This run uses the IHP SG13G2 PDK with a modified .lib file. The gates' delay, capacitance and power values were changed, so the results differ from those of the original IHP SG13G2. The other PDK files (.lef, .gds, wire RC) are unchanged.

### config.mk
export PLATFORM = ihp-sg13g2
export DESIGN_NAME = counter_run_ctrl
export DESIGN_NICKNAME = d
export VERILOG_FILES = /design/src/rtl/counter_run_ctrl.sv
export SDC_FILE = /design/constraint.sdc
export NUM_CORES = 1
export LEC_CHECK = 0
export ABC_CLOCK_PERIOD_IN_PS = 1200
export BUFFER_PORTS_ARGS = -buffer_cell sg13g2_buf_2
export CAP_MARGIN = 10
export CORE_AREA = 30 30 93 96
export CTS_BUF_LIST = sg13g2_buf_4
export CTS_CLUSTER_SIZE = 7
export DETAILED_ROUTE_END_ITERATION = 12
export DIE_AREA = 0 0 123 126
export HOLD_SLACK_MARGIN = 0.06
export LIB_FILES = /design/modified/sg13g2_stdcell_typ_1p20V_25C.lib
export PLACE_DENSITY = 0.65
export REMOVE_ABC_BUFFERS = 1
export SLEW_MARGIN = 20
export SYNTH_ARGS = -nofsm -noshare
export SYNTH_HDL_FRONTEND = slang
export SYNTH_SLANG_ARGS = --single-unit
### constraint.sdc
create_clock -name pulse -period 1.2 [get_ports pulse]
set_input_delay 0.06 -clock pulse [delete_from_list [all_inputs] [get_ports pulse]]
set_output_delay 0.06 -clock pulse [all_outputs]
set_load 0.005 [all_outputs]
### src/rtl/counter_run_ctrl.sv
// counter_run_ctrl
//   Sequenced run controller for a WIDTH-bit counter. A start command in IDLE
//   latches a limit and a direction. The count then steps once per clock
//   toward its terminal value: the limit when counting up, 0 when counting
//   down. Arrival at the terminal value produces a one-cycle done pulse. A
//   run can be paused (level) or aborted.
//
// Ports
//   pulse  : clock; all state changes on the rising edge
//   reset  : synchronous, active-high; overrides every other input
//   start  : begin a new run (honoured only in IDLE)
//   stop   : abort the current run (honoured in RUN and PAUSE)
//   pause  : hold the count while high (honoured in RUN and PAUSE)
//   dir    : 0 = count up 0..limit, 1 = count down limit..0 (latched at start)
//   limit  : terminal value (up) or start value (down) (latched at start)
//   count  : current count, registered
//   busy   : high in RUN and PAUSE
//   done   : high for the single cycle spent in DONE
//   state  : IDLE=00, RUN=01, PAUSE=10, DONE=11
//
// Every output is decoded from registers, so no input reaches an output
// combinationally.

module counter_run_ctrl #(
  parameter int WIDTH = 5
) (
  input  logic             pulse,
  input  logic             reset,
  input  logic             start,
  input  logic             stop,
  input  logic             pause,
  input  logic             dir,
  input  logic [WIDTH-1:0] limit,
  output logic [WIDTH-1:0] count,
  output logic             busy,
  output logic             done,
  output logic [1:0]       state
);

  typedef enum logic [1:0] {
    S_IDLE  = 2'b00,
    S_RUN   = 2'b01,
    S_PAUSE = 2'b10,
    S_DONE  = 2'b11
  } state_t;

  state_t           state_q, state_d;
  logic [WIDTH-1:0] count_q, count_d;
  logic [WIDTH-1:0] limit_q, limit_d;
  logic             dir_q,   dir_d;

  logic [WIDTH-1:0] term;
  logic             at_term;

  // One step toward the terminal value. The caller only steps when the count
  // is not yet terminal, so the count stays inside [0, latched limit] and
  // never wraps.
  function automatic logic [WIDTH-1:0] step_count(input logic [WIDTH-1:0] c,
                                                  input logic             down);
    logic [WIDTH-1:0] r;
    if (down) r = c - WIDTH'(1);
    else      r = c + WIDTH'(1);
    return r;
  endfunction

  // Terminal value comes from the latched direction and limit only, so input
  // changes during a run have no effect.
  assign term    = dir_q ? '0 : limit_q;
  assign at_term = (count_q == term);

  always_comb begin
    state_d = state_q;
    count_d = count_q;
    limit_d = limit_q;
    dir_d   = dir_q;

    case (state_q)
      S_IDLE: begin
        if (start) begin
          limit_d = limit;
          dir_d   = dir;
          count_d = dir ? limit : '0;
          state_d = S_RUN;
        end
      end

      // Priority: abort, then pause, then terminal detection, then step.
      S_RUN: begin
        if (stop) begin
          state_d = S_IDLE;
        end else if (pause) begin
          state_d = S_PAUSE;
        end else if (at_term) begin
          state_d = S_DONE;
        end else begin
          count_d = step_count(count_q, dir_q);
        end
      end

      // The terminal value is not checked here. After resuming, RUN decides
      // on the next edge whether to step or to finish.
      S_PAUSE: begin
        if (stop) begin
          state_d = S_IDLE;
        end else if (!pause) begin
          state_d = S_RUN;
        end
      end

      // One-cycle completion state. A start seen here is dropped, which
      // leaves exactly one IDLE cycle between back-to-back runs.
      S_DONE: begin
        state_d = S_IDLE;
      end

      default: begin
        state_d = S_IDLE;
      end
    endcase
  end

  always_ff @(posedge pulse) begin
    if (reset) begin
      state_q <= S_IDLE;
      count_q <= '0;
      limit_q <= '0;
      dir_q   <= 1'b0;
    end else begin
      state_q <= state_d;
      count_q <= count_d;
      limit_q <= limit_d;
      dir_q   <= dir_d;
    end
  end

  assign count = count_q;
  assign state = state_q;
  assign busy  = (state_q == S_RUN) || (state_q == S_PAUSE);
  assign done  = (state_q == S_DONE);

endmodule
### ihp-sg13g2_excerpts/config.mk
# Some lines of ihp-sg13g2/config.mk
# The design's config.mk overrides what is set with ?=.
export DONT_USE_CELLS += \
sg13g2_lgcp_1 \
sg13g2_sighold \
sg13g2_slgcp_1 \
sg13g2_dfrbp_2
export CORE_MARGIN ?= 17.5
export PLACE_DENSITY ?= 0.65
export MIN_ROUTING_LAYER    ?= Metal2
export MAX_ROUTING_LAYER    ?= Metal5
### ihp-sg13g2_excerpts/tech.lef
# Some lines of ihp-sg13g2/lef/sg13g2_tech.lef
LAYER Metal2
  TYPE ROUTING ;
  DIRECTION VERTICAL ;
  PITCH 0.48 ;
  WIDTH 0.20 ;
END Metal2
LAYER Metal3
  TYPE ROUTING ;
  DIRECTION HORIZONTAL ;
  PITCH 0.42 ;
  WIDTH 0.20 ;
END Metal3
LAYER Metal4
  TYPE ROUTING ;
  DIRECTION VERTICAL ;
  PITCH 0.48 ;
  WIDTH 0.20 ;
END Metal4
LAYER Metal5
  TYPE ROUTING ;
  DIRECTION HORIZONTAL ;
  PITCH 0.42 ;
  WIDTH 0.20 ;
END Metal5
# Some lines of ihp-sg13g2/lef/sg13g2_stdcell.lef
SITE CoreSite
  CLASS CORE ;
  SIZE 0.48 BY 3.78 ;
END CoreSite
### ihp-sg13g2_excerpts/setRC.tcl
# Some lines of ihp-sg13g2/setRC.tcl
# Resistance in kohm and capacitance in pF, per um of wire. Final timing uses extracted values instead.
set_layer_rc -layer Metal2 -resistance 2.53519E-03 -capacitance 1.69121E-04
set_layer_rc -layer Metal3 -resistance 1.54329E-03 -capacitance 1.82832E-04
set_layer_rc -layer Metal4 -resistance 6.31424E-04 -capacitance 1.66454E-04
set_layer_rc -layer Metal5 -resistance 6.84051E-04 -capacitance 8.57431E-05
set_wire_rc -signal -resistance 2.07259E-03 -capacitance 1.73072E-04
set_wire_rc -clock -resistance 2.48603E-03 -capacitance 1.44812E-04
### ihp-sg13g2_excerpts/modified/cells.lib
/* Modified .lib (not the original IHP SG13G2 values) */
/* Excerpt of the modified library that the flow read. Cells: for some kinds of gate, the type with
   the most instances after synthesis of the first run. Some cells of the worst setup path after
   layout of the first run are included. Some of that path's arcs have their delay table, with only
   the index points near the path's slews and loads. Where several tables fit an arc's edges, the
   slowest sets its delay; tables that set no delay on this path are left out. Further tables are
   examples, with their first few index points only. Other cells, attributes and tables are omitted.
   */
/* /design/modified/sg13g2_stdcell_typ_1p20V_25C.lib (modified) */
library (sg13g2_stdcell_typ_1p20V_25C) {
  delay_model : table_lookup;
  capacitive_load_unit (1,pf);
  leakage_power_unit : "1pW";
  time_unit : "1ns";
  voltage_unit : "1V";
  nom_voltage : 1.2;
  power_lut_template (POWER_7x7ds1) {
    variable_1 : input_transition_time;
    variable_2 : total_output_net_capacitance;
  }
  lu_table_template (TIMING_DELAY_7x7ds1) {
    variable_1 : input_net_transition;
    variable_2 : total_output_net_capacitance;
  }
  power_lut_template (passive_POWER_7x1ds1) {
    variable_1 : input_transition_time;
  }
  cell (sg13g2_a21oi_1) {
    area : 9.072;
    cell_leakage_power : 81.2787;
    pin (Y) {
      direction : "output";
      function : "!((A1*A2)+B1)";
      internal_power () {
        related_pin : "B1";
        rise_power (POWER_7x7ds1) {
          index_1 ("0.0186, 0.0966");
          index_2 ("0.001, 0.0234, 0.039");
          values ( \
            "0.0029985, 0.00359676, 0.00354158", \
            "0.00291902, 0.00326401, 0.00332823" \
          );
        }
      }
    }
    pin (A1) {
      direction : "input";
      capacitance : 0.00244128;
    }
    pin (A2) {
      direction : "input";
      capacitance : 0.00247009;
    }
    pin (B1) {
      direction : "input";
      capacitance : 0.00233141;
    }
  }
  cell (sg13g2_a221oi_1) {
    area : 14.5152;
    pin (Y) {
      direction : "output";
      function : "!((A1*A2)+(B1*B2)+C1)";
      timing () {
        related_pin : "A1";
        timing_sense : negative_unate;
        timing_type : combinational;
        when : "(A2 * B1 * !B2 * !C1)";
        cell_rise (TIMING_DELAY_7x7ds1) {
          index_1 ("0.0186, 0.0966, 0.174");
          index_2 ("0.001, 0.0234");
          values ( \
            "0.115333, 0.331938", \
            "0.145948, 0.364824", \
            "0.167196, 0.389613" \
          );
        }
      }
    }
    pin (A1) {
      direction : "input";
      capacitance : 0.00240291;
    }
    pin (A2) {
      direction : "input";
      capacitance : 0.002432;
    }
    pin (B1) {
      direction : "input";
      capacitance : 0.00236887;
    }
    pin (B2) {
      direction : "input";
      capacitance : 0.00244668;
    }
    pin (C1) {
      direction : "input";
      capacitance : 0.00231328;
    }
  }
  cell (sg13g2_and2_1) {
    area : 9.072;
    cell_leakage_power : 99.0792;
    pin (X) {
      direction : "output";
      function : "(A*B)";
      timing () {
        related_pin : "A";
        timing_sense : positive_unate;
        timing_type : combinational;
        cell_rise (TIMING_DELAY_7x7ds1) {
          index_1 ("0.0186, 0.0966, 0.174");
          index_2 ("0.001, 0.0234, 0.039");
          values ( \
            "0.0934795, 0.190466, 0.252087", \
            "0.138867, 0.237225, 0.29874", \
            "0.168652, 0.268175, 0.330008" \
          );
        }
      }
    }
    pin (A) {
      direction : "input";
      capacitance : 0.00249171;
    }
    pin (B) {
      direction : "input";
      capacitance : 0.0024854;
    }
  }
  cell (sg13g2_buf_1) {
    area : 7.2576;
    cell_leakage_power : 77.2219;
    pin (X) {
      direction : "output";
      function : "A";
      timing () {
        related_pin : "A";
        timing_sense : positive_unate;
        timing_type : combinational;
        cell_rise (TIMING_DELAY_7x7ds1) {
          index_1 ("0.0186, 0.0966, 0.174");
          index_2 ("0.001, 0.0234");
          values ( \
            "0.0506949, 0.117621", \
            "0.0846338, 0.152213", \
            "0.105864, 0.174195" \
          );
        }
      }
    }
    pin (A) {
      direction : "input";
      capacitance : 0.00212759;
    }
  }
  cell (sg13g2_dfrbpq_1) {
    area : 48.9888;
    cell_leakage_power : 199.101;
    pin (Q) {
      direction : "output";
      function : "IQ";
      timing () {
        related_pin : "CLK";
        timing_sense : non_unate;
        timing_type : rising_edge;
        cell_rise (TIMING_DELAY_7x7ds1) {
          index_1 ("0.0186, 0.0966");
          index_2 ("0.001, 0.0234, 0.039");
          values ( \
            "0.135991, 0.192754, 0.230439", \
            "0.168678, 0.225941, 0.263727" \
          );
        }
      }
    }
    pin (CLK) {
      direction : "input";
      capacitance : 0.00243732;
      internal_power () {
        rise_power (passive_POWER_7x1ds1) {
          index_1 ("0.0186, 0.0966, 0.174");
          values ( \
            "0.00894791, 0.00863501, 0.00865639" \
          );
        }
      }
    }
    pin (D) {
      direction : "input";
      capacitance : 0.00124927;
    }
    pin (RESET_B) {
      direction : "input";
      capacitance : 0.00447626;
    }
    ff (IQ,IQN) {
      clear : "RESET_B'";
      clocked_on : "CLK";
      next_state : "D";
    }
  }
  cell (sg13g2_inv_1) {
    area : 5.4432;
    cell_leakage_power : 37.1719;
    pin (Y) {
      direction : "output";
      function : "!(A)";
      timing () {
        related_pin : "A";
        timing_sense : negative_unate;
        timing_type : combinational;
        cell_rise (TIMING_DELAY_7x7ds1) {
          index_1 ("0.0186, 0.0966, 0.174");
          index_2 ("0.001, 0.0234, 0.039");
          values ( \
            "0.0300245, 0.123949, 0.18708", \
            "0.0581568, 0.185973, 0.251619", \
            "0.0722106, 0.235104, 0.308406" \
          );
        }
      }
    }
    pin (A) {
      direction : "input";
      capacitance : 0.00309685;
    }
  }
  cell (sg13g2_mux2_1) {
    area : 18.144;
    cell_leakage_power : 179.827;
    pin (X) {
      direction : "output";
      function : "(!S*A0)+(S*A1)";
      timing () {
        related_pin : "A0";
        timing_sense : positive_unate;
        timing_type : combinational;
        cell_rise (TIMING_DELAY_7x7ds1) {
          index_1 ("0.0186, 0.0966, 0.174");
          index_2 ("0.001, 0.0234");
          values ( \
            "0.1112, 0.2106", \
            "0.161187, 0.261055", \
            "0.195202, 0.296327" \
          );
        }
      }
    }
    pin (A0) {
      direction : "input";
      capacitance : 0.00314202;
    }
    pin (A1) {
      direction : "input";
      capacitance : 0.00325961;
    }
    pin (S) {
      direction : "input";
      capacitance : 0.00570685;
    }
  }
  cell (sg13g2_nand2_1) {
    area : 7.2576;
    cell_leakage_power : 41.4353;
    pin (Y) {
      direction : "output";
      function : "!(A*B)";
      internal_power () {
        related_pin : "B";
        rise_power (POWER_7x7ds1) {
          index_1 ("0.0186, 0.0966");
          index_2 ("0.001, 0.0234");
          values ( \
            "0.00178388, 0.0019188", \
            "0.00164437, 0.00179431" \
          );
        }
      }
    }
    pin (A) {
      direction : "input";
      capacitance : 0.00227988;
    }
    pin (B) {
      direction : "input";
      capacitance : 0.00235271;
    }
  }
  cell (sg13g2_nand4_1) {
    area : 10.8864;
    pin (Y) {
      direction : "output";
      function : "!(A*B*C*D)";
      timing () {
        related_pin : "A";
        timing_sense : negative_unate;
        timing_type : combinational;
        cell_fall (TIMING_DELAY_7x7ds1) {
          index_1 ("0.0186, 0.0966");
          index_2 ("0.001, 0.0234");
          values ( \
            "0.0679992, 0.28109", \
            "0.0991077, 0.320706" \
          );
        }
      }
    }
    pin (A) {
      direction : "input";
      capacitance : 0.00226811;
    }
    pin (B) {
      direction : "input";
      capacitance : 0.00237817;
    }
    pin (C) {
      direction : "input";
      capacitance : 0.00239297;
    }
    pin (D) {
      direction : "input";
      capacitance : 0.00236948;
    }
  }
  cell (sg13g2_nor2_1) {
    area : 7.2576;
    cell_leakage_power : 67.168;
    pin (Y) {
      direction : "output";
      function : "!(A+B)";
    }
    pin (A) {
      direction : "input";
      capacitance : 0.00276702;
    }
    pin (B) {
      direction : "input";
      capacitance : 0.00265634;
    }
  }
  cell (sg13g2_nor2b_2) {
    area : 12.7008;
    pin (Y) {
      direction : "output";
      function : "!(A+!B_N)";
      timing () {
        related_pin : "B_N";
        timing_sense : positive_unate;
        timing_type : combinational;
        cell_rise (TIMING_DELAY_7x7ds1) {
          index_1 ("0.0186, 0.0966, 0.174, 0.3294");
          index_2 ("0.001, 0.0468");
          values ( \
            "0.126477, 0.344511", \
            "0.1877, 0.405924", \
            "0.228346, 0.447847", \
            "0.288023, 0.510098" \
          );
        }
      }
    }
    pin (A) {
      direction : "input";
      capacitance : 0.0051612;
    }
    pin (B_N) {
      direction : "input";
      capacitance : 0.00243923;
    }
  }
  cell (sg13g2_o21ai_1) {
    area : 9.072;
    cell_leakage_power : 59.5208;
    pin (Y) {
      direction : "output";
      function : "!((A1+A2)*B1)";
      timing () {
        related_pin : "A1";
        timing_sense : negative_unate;
        timing_type : combinational;
        cell_rise (TIMING_DELAY_7x7ds1) {
          index_1 ("0.0186, 0.0966");
          index_2 ("0.001, 0.0234, 0.039");
          values ( \
            "0.0695152, 0.232572, 0.344223", \
            "0.0991622, 0.266273, 0.378219" \
          );
        }
      }
    }
    pin (A1) {
      direction : "input";
      capacitance : 0.00364127;
    }
    pin (A2) {
      direction : "input";
      capacitance : 0.00360785;
    }
    pin (B1) {
      direction : "input";
      capacitance : 0.0034664;
    }
  }
  cell (sg13g2_or2_2) {
    area : 10.8864;
    cell_leakage_power : 112.64;
    pin (X) {
      direction : "output";
      function : "(A+B)";
      timing () {
        related_pin : "A";
        timing_sense : positive_unate;
        timing_type : combinational;
        cell_rise (TIMING_DELAY_7x7ds1) {
          index_1 ("0.0186, 0.0966");
          index_2 ("0.001, 0.0468");
          values ( \
            "0.0572566, 0.118841", \
            "0.0929849, 0.15523" \
          );
        }
      }
    }
    pin (A) {
      direction : "input";
      capacitance : 0.00196487;
    }
    pin (B) {
      direction : "input";
      capacitance : 0.0018269;
    }
  }
  cell (sg13g2_tiehi) {
    area : 7.2576;
    cell_leakage_power : 21.4845;
    pin (L_HI) {
      direction : "output";
      function : "1";
    }
  }
  cell (sg13g2_xnor2_1) {
    area : 14.5152;
    cell_leakage_power : 85.6975;
    pin (Y) {
      direction : "output";
      function : "!(A^B)";
      timing () {
        related_pin : "B";
        timing_sense : positive_unate;
        timing_type : combinational;
        when : "A";
        cell_rise (TIMING_DELAY_7x7ds1) {
          index_1 ("0.0186, 0.0966");
          index_2 ("0.001, 0.0234");
          values ( \
            "0.0721562, 0.14299", \
            "0.106351, 0.178782" \
          );
        }
      }
    }
    pin (A) {
      direction : "input";
      capacitance : 0.00624019;
    }
    pin (B) {
      direction : "input";
      capacitance : 0.00564802;
    }
  }
}
The following results are with the modified .lib, not the original.
Yosys cells after proc, flatten, opt, wreduce, memory -nomap -nowiden:

Index checks and enable logic that the tools add are counted.

* output and inout bits: 9
* register bits after elaboration: 13
* input bits: 11

* reduce and logical (&&, ||, !) cells: 6
* equality and inequality tests: 10
* muxes and demuxes: 15
* add/subtract/negate cells: 2

Operators with widths (count)
* 5-bit two-way mux: 7
* 2-bit two-way mux: 6
* 5-bit case mux with 2 select lines: 1
* 2-bit != test (second input constant): 4
* 2-bit case mux with 4 select lines: 1
* 5-bit by 1-bit adder with 5-bit output (second input constant): 1
* 5-bit equality test: 1
* 5-bit AND reduction: 1
* 5-bit by 1-bit subtractor with 5-bit output (second input constant): 1
* 2-bit equality test (second input constant): 2
* 4-bit != test (second input constant): 1
* 3-bit != test (second input constant): 1
* 3-bit AND reduction: 1
* 2-bit by 1-bit equality test with 1-bit output (second input constant): 1
* 2-bit zero test: 1
* 2-bit AND reduction: 1
* 2-bit nonzero test: 1
* 1-bit logical OR: 1

Logic depth before layout (Yosys ltp):

Gate-level depths: netlist of the first run.

* depth after elaboration: 6
* depth in mapped cells: 8
* mapped depth without buffers: 6

Least setup slack after synthesis of the first run:

OpenSTA, ideal clock, no wires.

* path type: register to register
* from: register count_q[0] (netlist: count[0])
* to: register count_q[1] (netlist: count[1])
* data arrival time: 1.160 ns
* cell stages (with the launch flop): 9
* period minus slack after synthesis: 1.270 ns
* path slack: -0.070 ns
* setup time: 0.110 ns
* cell sequence: dfrbpq_1 -> buf_8 -> xnor2_1 -> and3_1 -> o21ai_1 -> a221oi_1 -> buf_4 -> nor2b_2 -> nor3_2

* word-level cells in the longest chain between the ends: 6
* elaborated cells between the ends (all ways): 10
* those cells by class: add/sub (2); eq/ne (2); mux (5); reduce/logical (1)

Ends and longest elaborated chain
* from (decl): RTL line 48 `logic [WIDTH-1:0] count_q, count_d;`
* from (signal assigned): RTL line 130 `count_q <= count_d;`
* 5-bit by 1-bit adder with 5-bit output or 5-bit by 1-bit subtractor with 5-bit output (tied branches): RTL line 62, 61
* 5-bit two-way mux: RTL line 61 `if (down) r = c - WIDTH'(1);`
* 5-bit two-way mux: RTL line 93 `end else if (at_term) begin`
* 5-bit two-way mux: RTL line 91 `end else if (pause) begin`
* 5-bit two-way mux: RTL line 89 `if (stop) begin`
* 5-bit case mux with 2 select lines: RTL line 77 `case (state_q)`

Several ways; a longest one is shown, not always the timed one. The select of a mux whose other input is x is not followed.
A chain may end at the register's enable or synchronous reset.

Worst setup path after layout of the first run:

* from: register limit_q[2]
* to: register count_q[1] (netlist: count[1])

* word-level cells in the longest chain between the ends: 4

Ends and longest elaborated chain
* from (decl): RTL line 49 `logic [WIDTH-1:0] limit_q, limit_d;`
* from (signal assigned): RTL line 131 `limit_q <= limit_d;`
* 5-bit two-way mux: RTL line 68 `assign term = dir_q ? '0 : limit_q;`
* 5-bit equality test: RTL line 69 `assign at_term = (count_q == term);`
* 2-bit != test (no source line)
* 5-bit AND reduction (no source line)

No other way between the ends.

Cells and area after synthesis of the first run, for the excerpt's cell types:

Cells by type
* nand2_1: count 17, area 123.4 µm²
* dfrbpq_1: count 13, area 636.9 µm²
* a21oi_1: count 13, area 117.9 µm²
* nor2_1: count 12, area 87.1 µm²
* o21ai_1: count 11, area 99.8 µm²
* and2_1: count 6, area 54.4 µm²
* xnor2_1: count 4, area 58.1 µm²
* nor2b_2: count 3, area 38.1 µm²
* or2_2: count 3, area 32.7 µm²
* buf_1: count 3, area 21.8 µm²
* inv_1: count 3, area 16.3 µm²
* nand4_1: count 2, area 21.8 µm²
* mux2_1: count 1, area 18.1 µm²
* a221oi_1: count 1, area 14.5 µm²
* tiehi: count 1, area 7.3 µm²
* types not in the excerpt (13): count 23, area 261.2 µm²
* total: count 116, area 1609.3 µm²

Cell delays on the worst setup path of the routed design of the first run:

Extracted parasitics: loads include the wires, and delays are computed at the effective capacitance, not at the whole load.

* path type: register to register
* launch clock arrival: 0.1788 ns

Arc by arc
* dfrbpq_1: timing arc CLK -> Q, edge in and out rise -> rise, wire delay to the input 0.0000 ns, input slew 0.0496 ns, fanout 2, output load 0.0055 pF, cell delay 0.1605 ns, output arrival 0.3393 ns
* nor2b_2: timing arc B_N -> Y, edge in and out rise -> rise, wire delay to the input 0.0000 ns, input slew 0.0291 ns, fanout 1, output load 0.0064 pF, cell delay 0.1605 ns, output arrival 0.4999 ns
* xnor2_1: timing arc B -> Y, edge in and out rise -> rise, wire delay to the input 0.0000 ns, input slew 0.0816 ns, fanout 1, output load 0.0032 pF, cell delay 0.1067 ns, output arrival 0.6066 ns
* nand4_1: timing arc A -> Y, edge in and out rise -> fall, wire delay to the input 0.0000 ns, input slew 0.0694 ns, fanout 2, output load 0.0069 pF, cell delay 0.1462 ns, output arrival 0.7528 ns
* a221oi_1: timing arc A1 -> Y, edge in and out fall -> rise, wire delay to the input 0.0001 ns, input slew 0.1360 ns, fanout 3, output load 0.0104 pF, cell delay 0.2489 ns, output arrival 1.0018 ns
* nor2b_2: timing arc B_N -> Y, edge in and out rise -> rise, wire delay to the input 0.0000 ns, input slew 0.2072 ns, fanout 1, output load 0.0063 pF, cell delay 0.2665 ns, output arrival 1.2684 ns
* nor3_2: timing arc B -> Y, edge in and out rise -> fall, wire delay to the input 0.0001 ns, input slew 0.0786 ns, fanout 1, output load 0.0027 pF, cell delay 0.0793 ns, output arrival 1.3477 ns

* data arrival time: 1.3478 ns
* required time: 1.2708 ns
* path slack: -0.0770 ns

The following results are with the modified .lib, not the original.
==> results of run 1 <==
[report_power, final]
part	internal, mW	switching (mW)
clock	0.105	0.0888
sequential	0.500	0.0142
combinational	0.111	0.102
total	0.716	0.205
[flip-flops by register name, indices dropped and copies added, names as in the netlist]
register / count
limit_q: 5
state: 2
count: 5
dir_q: 1
[how the worst min path moves through the flow]
stage / startpoint / end / slack (ps) / cells past startpoint
2_1_floorplan: reset / count[2]$_SDFFE_PP0P_ / 110 / 1
3_3_place_gp: reset / limit_q[0]$_SDFFE_PP0P_ / 230 / 2
3_5_place_dp: reset / limit_q[0]$_SDFFE_PP0P_ / 240 / 2
4_1_cts: reset / count[0]$_SDFFE_PP0P_ / 70 / 2
5_1_grt: limit[4] / limit_q[4]$_SDFFE_PP0P_ / 80 / 3
6_report: reset / count[0]$_SDFFE_PP0P_ / 60 / 2
[metal layers]
layer   wire [um]  track usage, %  part of all wire [%]  vias up
Metal5          0               0                     0        -
Metal4         91          0.0598                   2.5        0
Metal3       1660            5.58                    45       17
Metal2       1920            8.37                    52      408
Metal1          -               -                     -      512
[repair_timing]
item | CTS | global route
hold buffers | 5 | 0
endpoints found under the setup margin | 5 | 5
gates resized for setup | 2 | 0
endpoints found under the hold margin | 4 | 0
pin swaps | 6 | 0
[metrics by stage]
step | area (sq um) | worst slack, ps
3_5_place_dp | 2000 | -82.1
4_1_cts | 2130 | -77.2
6_report | 2130 | -77.0
2_1_floorplan | 1640 | -295
5_1_grt | 2130 | -183
3_3_place_gp | 2000 | -70.1
[Yosys cell counts (2+ instances only)]
master / instances / area, sq um
xnor2_1: 4 / 58.1
or2_2: 3 / 32.7
nand2b_1: 2 / 18.1
and2_1: 6 / 54.4
nor2_1: 12 / 87.1
dfrbpq_1: 13 / 637
o21ai_1: 11 / 99.8
nor2b_2: 3 / 38.1
buf_1: 3 / 21.8
nand4_1: 2 / 21.8
nand3_1: 3 / 27.2
a22oi_1: 3 / 32.5
nand3b_1: 3 / 38.1
or2_1: 3 / 27.2
inv_1: 3 / 16.3
a21oi_1: 13 / 118
nor3_1: 2 / 18.1
nand2_1: 17 / 123
[worst max-delay path: cells and delay by family, from the launching register on]
| kind | cells | cell delay, ps |
|---|---|---|
| compound gates | 1 | 250 |
| simple gates | 4 | 660 |
| xor+xnor | 1 | 110 |
| flops | 1 | 160 |
[final cells by class]
cell class	instances	area, sq um
Clock buffer	3	43.5
Sequential cell	13	637
Multi-Input combinational cell	94	889
Clock inverter	1	5.44
Timing Repair Buffer	50	448
Inverter	3	16.3
Tie cell	13	94.3
Fill cell	255	1880
[cell families (layout without fill, tap and decap cells)]
kind of cell,Yosys count,in the layout,synth area share (%)
AOI/OAI and AO/OA,29,29,17.2
xor gates and xnor gates,4,4,3.61
buffers and inverters,8,57,4.74
DFF,13,13,39.6
muxes,1,1,1.13
other,1,13,0.451
and+or+nand+nor,60,60,33.3
==> results.json, run 1 <==
{
  "run_status": "finished with violations",
  "violations": "setup timing",
  "num-nets-final": 189,
  "setup.worst_path.start": "limit_q[2]$_SDFFE_PP0P_",
  "yosysWarnings": 1,
  "cts.clk_slew.worst_paths_ps": 50,
  "worstHoldPathType": "primary input to flop",
  "nWellTaps": 0,
  "r2r-end": "count[1]$_SDFFE_PP0P_",
  "stdcell_count": 177,
  "drtIter0Drc": 76,
  "die_h_um": 126,
  "cts-root-buf": "buf_4",
  "first_global_vias": 983,
  "final_cell_mix": "buf_1, buf_2, nand2_1",
  "core_area_sq_um": 4010,
  "wl_um": 3680,
  "cts_buffers": 3,
  "firstDrtPassIters": 4,
  "gp_congestion": 0.525,
  "crit_required_ps": 1270,
  "cts_buffer_depth": 2,
  "ir_drop_mv": 8.03,
  "antenna_found_initial": 0,
  "p_leak_nw": 52.0,
  "crit_path_frequent_cell": "nor2b_2",
  "grt_first_pass_wirelength_um": 6000,
  "power.total_mw": 0.921,
  "ant_nets": 0,
  "rr_startpoint": "limit_q[2]$_SDFFE_PP0P_",
  "clock_sinks": 13,
  "worstPathCellList": "nor2b_2 > xnor2_1 > nand4_1 > a221oi_1 > nor2b_2 > nor3_2",
  "drive_gt1_share_pct": 18.6,
  "insertion_delay_ps": 180,
  "ys_ff_latch": 13,
  "fmax_mhz": 783,
  "rsz0062_at_grt": "yes",
  "io_buffers": 19,
  "drv_slew": 0,
  "synth.distinct_cells": 28,
  "placed_cells": 168,
  "htree_num_levels": 1,
  "final-hold-violation-count": 0,
  "skew_ps": 5.55,
  "tns_ps": -277,
  "reg2reg_depth": 6,
  "post-route-util_pct": 53.2,
  "drv_fanout": 0,
  "cpPeakStageDelay_ps": 270,
  "grt_usage_pct": 3.41,
  "worst-slew-pin-transition_ps": 207,
  "grt_max_degree": 9,
  "timing.final.crit_share_pct": 106,
  "ys_seq_area_share_pct": 39.6,
  "synth_ff_type": "dfrbpq_1",
  "critical_path_arrival_ps": 1350,
  "cap_viol_max_count": 0,
  "vias_per_cell": 5.29,
  "area_growth_pct": 32.6,
  "die_x_um": 123,
  "critPathCaptureType": "flop",
  "reg2reg_slack_ps": -80,
  "drc": 0,
  "overflow": 0,
  "hpwl_um": 3090,
  "vias": 937,
  "syn_area_sq_um": 1610,
  "initial_utilization_pct": 40.1,
  "fin_ws_ps": -77.0,
  "worstPathMaxFanout": 3,
  "holdWs_ps": 61.7,
  "antennaDiodeCount": 0,
  "crit_path_top_delay_cell": "nor2b_2",
  "critPathCapture": "count[1]$_SDFFE_PP0P_",
  "final_common_cell": "buf_1",
  "synth_cells": 116,
  "ios": 20,
  "slew_headroom_pct": 91.7,
  "synth_area_per_cell_sq_um": 13.9,
  "cts_tree": "built",
  "worstSetupStartpointType": "flop",
  "pwr_density_cell_nw_per_um2": 432,
  "crit_type": "flop to flop",
  "cts_setup_buffers": 0,
  "row_count": 17,
  "post_drt_wl_per_cell_um": 20.8,
  "setup_violations": 5,
  "dieArea_sq_um": 15500,
  "finalCriticalPeriod_ps": 1280
}
Note: power is estimated with default switching activity, not from simulation.
==> run 2, diff against run 1 <==
BUFFER_PORTS_ARGS = -buffer_cell sg13g2_buf_1   (was -buffer_cell sg13g2_buf_2)
The following results are with the modified .lib, not the original.
==> run 2 against run 1 <==
Against the previous run:
- the flow still finishes with violations (setup timing)
- global-route usage fell by 0.10 points
- clock power rose by 2%
- sequential power barely moved
- final cell count fell by 1.7%
- core utilization fell by 1.3 points
- worst setup slack got worse by 28 ps
- wire length rose by 2.4%
- critical endpoint is now count[3]$_SDFFE_PP0P_
==> results.json, run 2 (synthesis results as in run 1) <==
{
  "run_status": "finished with violations",
  "violations": "setup timing",
  "post_drt_wl_per_cell_um": 21.6,
  "skew_ps": 1.00,
  "vias_per_cell": 5.35,
  "crit_required_ps": 1270,
  "final_common_cell": "buf_1",
  "fmax_mhz": 766,
  "multi_input_area_sq_um": 914,
  "rsz0062_at_grt": "yes",
  "post-route-util_pct": 51.9,
  "cpPeakStageDelay_ps": 210,
  "slew_headroom_pct": 93.2,
  "cts_tree": "built",
  "grt_first_pass_wirelength_um": 5820,
  "fillCellCount": 261,
  "crit_path_top_delay_cell": "a221oi_1",
  "pwr_density_cell_nw_per_um2": 444,
  "power.total_mw": 0.924,
  "ios": 20,
  "stdcell_count": 174,
  "finalCriticalPeriod_ps": 1310,
  "cts.clk_slew.worst_paths_ps": 50,
  "firstDrtPassIters": 4,
  "io_buffers": 19,
  "final_cell_mix": "buf_1, nand2_1, dfrbpq_1, tiehi",
  "antennaDiodeCount": 0,
  "critPathCaptureType": "flop",
  "vias": 931,
  "die_h_um": 126,
  "ir_drop_mv": 3.82,
  "placed_cells": 165,
  "crit_type": "flop to flop",
  "ant_nets": 0,
  "critical_path_arrival_ps": 1370,
  "drc": 0,
  "htree_num_levels": 1,
  "fin_ws_ps": -105,
  "area_growth_pct": 29.4,
  "drv_slew": 0,
  "worstPathMaxFanout": 6,
  "worstSetupStartpointType": "flop",
  "overflow": 0,
  "drtIter0Drc": 83,
  "worstPathCellList": "nor2b_2 > xnor2_1 > nand4_1 > a221oi_1 > buf_2 > buf_8 > o21ai_1 > a21oi_1",
  "insertion_delay_ps": 180,
  "cap_viol_max_count": 0,
  "worst-slew-pin-transition_ps": 171,
  "drv_fanout": 0,
  "cts_buffers": 3,
  "clock_sinks": 13,
  "core_area_sq_um": 4010,
  "final-hold-violation-count": 0,
  "fin_area_sq_um": 2080,
  "grt_usage_pct": 3.31,
  "die_x_um": 123,
  "drive_gt1_share_pct": 11.5,
  "num-nets-final": 186,
  "grt_max_degree": 9,
  "dieArea_sq_um": 15500,
  "regArea_sq_um": 637,
  "worstHoldPathType": "primary input to flop",
  "nWellTaps": 0,
  "cts-root-buf": "buf_4",
  "dpl-instance-area_sq_um": 1950,
  "setup_violations": 5,
  "hpwl_um": 3000,
  "p_leak_nw": 51.7,
  "antenna_found_initial": 0,
  "cts_buffer_depth": 2,
  "initial_utilization_pct": 40.1,
  "row_count": 17,
  "timing.final.crit_share_pct": 109,
  "holdWs_ps": 69.7,
  "wl_um": 3760,
  "gp_congestion": 0.525,
  "first_global_vias": 951
}
[run 2: layout make-up]
type	count	area share [%]
timing repair buffer	47	17.9
clock inverter	1	0.261
tie	13	4.53
inverter	3	0.784
clock buffer	3	2.09
sequential	13	30.6
multi-input combinational	94	43.9
[run 2: power by group]
group	switching (mW)	internal, mW	total, mW
clock network	0.0928	0.105	0.198
logic	0.107	0.106	0.214
registers	0.0133	0.500	0.513
total	0.214	0.711	0.924
[run 2: worst max-delay path: cells and delay by family, from the launching register on]
kind,cells,cell delay [ps]
simple gates,2,310
flops,1,160
buf+inv,2,270
xor+xnor,1,110
compound gates,3,360
[run 2: layer usage]
| metal | GRT usage (%) | routed length (um) | vias up |
|---|---|---|---|
| Metal4 | 0 | 145 | 0 |
| Metal5 | 0 | 0 | - |
| Metal3 | 5.18 | 1630 | 30 |
| Metal1 | - | - | 510 |
| Metal2 | 8.49 | 1990 | 391 |
[run 2: path summary, 6_finish.rpt]
kind	startpoint	to	slack, ps	depth (start not counted)
hold / removal	limit[3]	limit_q[3]$_SDFFE_PP0P_	70	3
setup / recovery	limit_q[2]$_SDFFE_PP0P_	count[3]$_SDFFE_PP0P_	-110	8
hold reg to reg	limit_q[3]$_SDFFE_PP0P_	limit_q[3]$_SDFFE_PP0P_	310	2
setup reg to reg	limit_q[2]$_SDFFE_PP0P_	count[3]$_SDFFE_PP0P_	-110	8
[run 2: what timing repair did]
item | in CTS | in global routing
setup buffers | 2 | 2
hold buffers | 1 | 0
setup endpoints to repair | 5 | 5
resized for setup | 4 | 1
pin swaps | 4 | 5
endpoints found under the hold margin | 1 | 0
[run 2: stage by stage]
stage                     setup TNS, ps  setup slack, ps
after floorplan                    -822             -295
after global placement             -112            -58.5
after detailed placement           -359             -107
after CTS                          -337            -78.9
after global routing              -1010             -224
final                              -445             -105
==> run 3, diff against run 2 <==
SETUP_SLACK_MARGIN = 0.2   (was unset)
The following results are with the modified .lib, not the original.
==> run 3 against run 2 <==
Against the previous run:
- the flow still finishes with violations (setup timing)
- worst hold slack lost 1.1 ps
- sequential share of layout area decreased by 0.85 points
- first-iteration DRC count shrank 18%
- critical path depth stayed put
- worst setup slack lost 5.7 ps
- combinational power is 10% higher
- core utilization increased by 1.6 points
- clock skew decreased by 0.57 ps
- sequential cell count is the same
- sequential power hardly changed
- largest cell class unchanged
- largest power group unchanged
- highest routed layer unchanged
==> results.json, run 3 (synthesis results as in run 1) <==
{
  "run_status": "finished with violations",
  "violations": "setup timing",
  "final_cell_mix": "buf_1, nand2_1, tiehi",
  "grt_max_degree": 9,
  "rsz0062_at_grt": "yes",
  "worst-slew-pin-transition_ps": 171,
  "regArea_sq_um": 639,
  "reg2reg_slack_ps": -110,
  "placed_cells": 165,
  "pwr_density_cell_nw_per_um2": 441,
  "cap_viol_max_count": 0,
  "drv_slew": 0,
  "cpPeakStageDelay_ps": 200,
  "slew_headroom_pct": 93.2,
  "post_drt_wl_per_cell_um": 21.8,
  "post-route-util_pct": 53.6,
  "cts-root-buf": "buf_4",
  "crit_required_ps": 1270,
  "worstPathMaxFanout": 6,
  "setup_violations": 5,
  "place_ws_ps": -107,
  "worstSetupStartpointType": "flop",
  "antennaDiodeCount": 0,
  "io_buffers": 19,
  "ios": 20,
  "stdcell_count": 176,
  "clock_sinks": 13,
  "p_leak_nw": 51.7,
  "core_area_sq_um": 4010,
  "wl_metal4_um": 152,
  "vias_per_cell": 5.39,
  "nWellTaps": 0,
  "r2r-end": "count[3]$_SDFFE_PP0P_",
  "dpl-instance-area_sq_um": 1950,
  "worstPathCellList": "xnor2_1 > and3_1 > o21ai_1 > a221oi_1 > buf_2 > buf_8 > o21ai_1 > a21oi_1",
  "crit_path_frequent_cell": "o21ai_1",
  "first_global_vias": 953,
  "cts.clk_slew.worst_paths_ps": 50,
  "critPathCapture": "count[3]$_SDFFE_PP0P_",
  "critPathCaptureType": "flop",
  "hpwl_um": 3000,
  "multi_input_area_sq_um": 929,
  "final_common_cell": "buf_1",
  "wl_metal2_um": 2040,
  "num-nets-final": 188,
  "grt_usage_pct": 3.31,
  "skew_ps": 0.434,
  "drv_fanout": 0,
  "cts_tree": "built",
  "antenna_found_initial": 0,
  "cts_buffers": 3,
  "finalCriticalPeriod_ps": 1310,
  "wl_metal3_um": 1650,
  "drc": 0,
  "die_h_um": 126,
  "fillCellCount": 254,
  "wl_um": 3840,
  "rr_startpoint": "count[0]$_SDFFE_PP0P_",
  "area_growth_pct": 33.5,
  "overflow": 0,
  "row_count": 17,
  "reg2reg_depth": 8,
  "ir_drop_mv": 2.39,
  "drtIter0Drc": 68,
  "vias": 948,
  "die_x_um": 123,
  "fin_area_sq_um": 2150,
  "drive_gt1_share_pct": 15.9,
  "fin_ws_ps": -111,
  "setup.worst_path.start": "count[0]$_SDFFE_PP0P_",
  "ant_nets": 0,
  "fmax_mhz": 763,
  "dieArea_sq_um": 15500,
  "critical_path_arrival_ps": 1380,
  "gp_congestion": 0.525,
  "htree_num_levels": 1,
  "power.total_mw": 0.947,
  "crit_path_top_delay_cell": "dfrbpq_1",
  "insertion_delay_ps": 180,
  "cts_buffer_depth": 2,
  "initial_utilization_pct": 40.1,
  "firstDrtPassIters": 4,
  "timing.final.crit_share_pct": 109,
  "grt_first_pass_wirelength_um": 5820,
  "crit_type": "flop to flop",
  "final-hold-violation-count": 0,
  "worstHoldPathType": "primary input to flop"
}
==> run 3: cell types whose count changed in the layout (fill, tap and decap cells not counted), sizes merged <==
cell  delta
buf      +2
==> run 3: area by class of cell <==
class | instances | share of cell area (%)
timing repair buffer | 49 | 19.6
sequential | 13 | 29.7
multi-input combinational | 94 | 43.2
clock inverter | 1 | 0.253
clock buffer | 3 | 2.03
inverter | 3 | 0.760
tie | 13 | 4.39
==> run 3: worst min-delay path by stage <==
stage / startpoint / end / slack [ps] / depth (start not counted)
2_1_floorplan: reset / count[2]$_SDFFE_PP0P_ / 110 / 1
3_3_place_gp: stop / state[1]$_SDFFE_PP0P_ / 240 / 3
3_5_place_dp: stop / state[1]$_SDFFE_PP0P_ / 240 / 3
4_1_cts: limit[3] / limit_q[3]$_SDFFE_PP0P_ / 60 / 3
5_1_grt: limit[3] / limit_q[3]$_SDFFE_PP0P_ / 80 / 3
6_report: limit[3] / limit_q[3]$_SDFFE_PP0P_ / 70 / 3
==> run 3: through the flow <==
| step | hold slack [ps] | setup TNS [ps] |
|---|---|---|
| 6_report | 68.6 | -479 |
| 5_1_grt | 77.5 | -961 |
| 4_1_cts | 61.3 | -337 |
| 3_5_place_dp | 244 | -359 |
| 3_3_place_gp | 237 | -112 |
| 2_1_floorplan | 109 | -822 |
==> run 3: repair_timing <==
item	in CTS	in global routing
hold endpoints to repair	1	0
setup buffers	2	4
cloned	0	0
hold buffers	1	0
pin swaps	4	7
setup endpoints to repair	13	13
gates resized for setup	6	10
==> run 3: power breakdown <==
part	internal [mW]	switching (mW)	total (mW)
Sequential	0.501	0.0141	0.515
Combinational	0.123	0.113	0.236
Clock	0.105	0.0919	0.197
Total	0.728	0.219	0.947
==> run 3: routing by layer <==
| metal | GRT usage [%] | share of wire (%) |
|---|---|---|
| Metal2 | 8.49 | 53 |
| Metal3 | 5.18 | 43 |
| Metal5 | 0 | 0 |
| Metal4 | 0 | 4.0 |
==> run 3: worst max-delay path, delay by kind of cell, from the launching register on <==
family / cells / cell delay, ps
compound gates: 4 / 440
buf+inv: 2 / 270
flops: 1 / 200
simple gates: 1 / 190
xor+xnor: 1 / 120
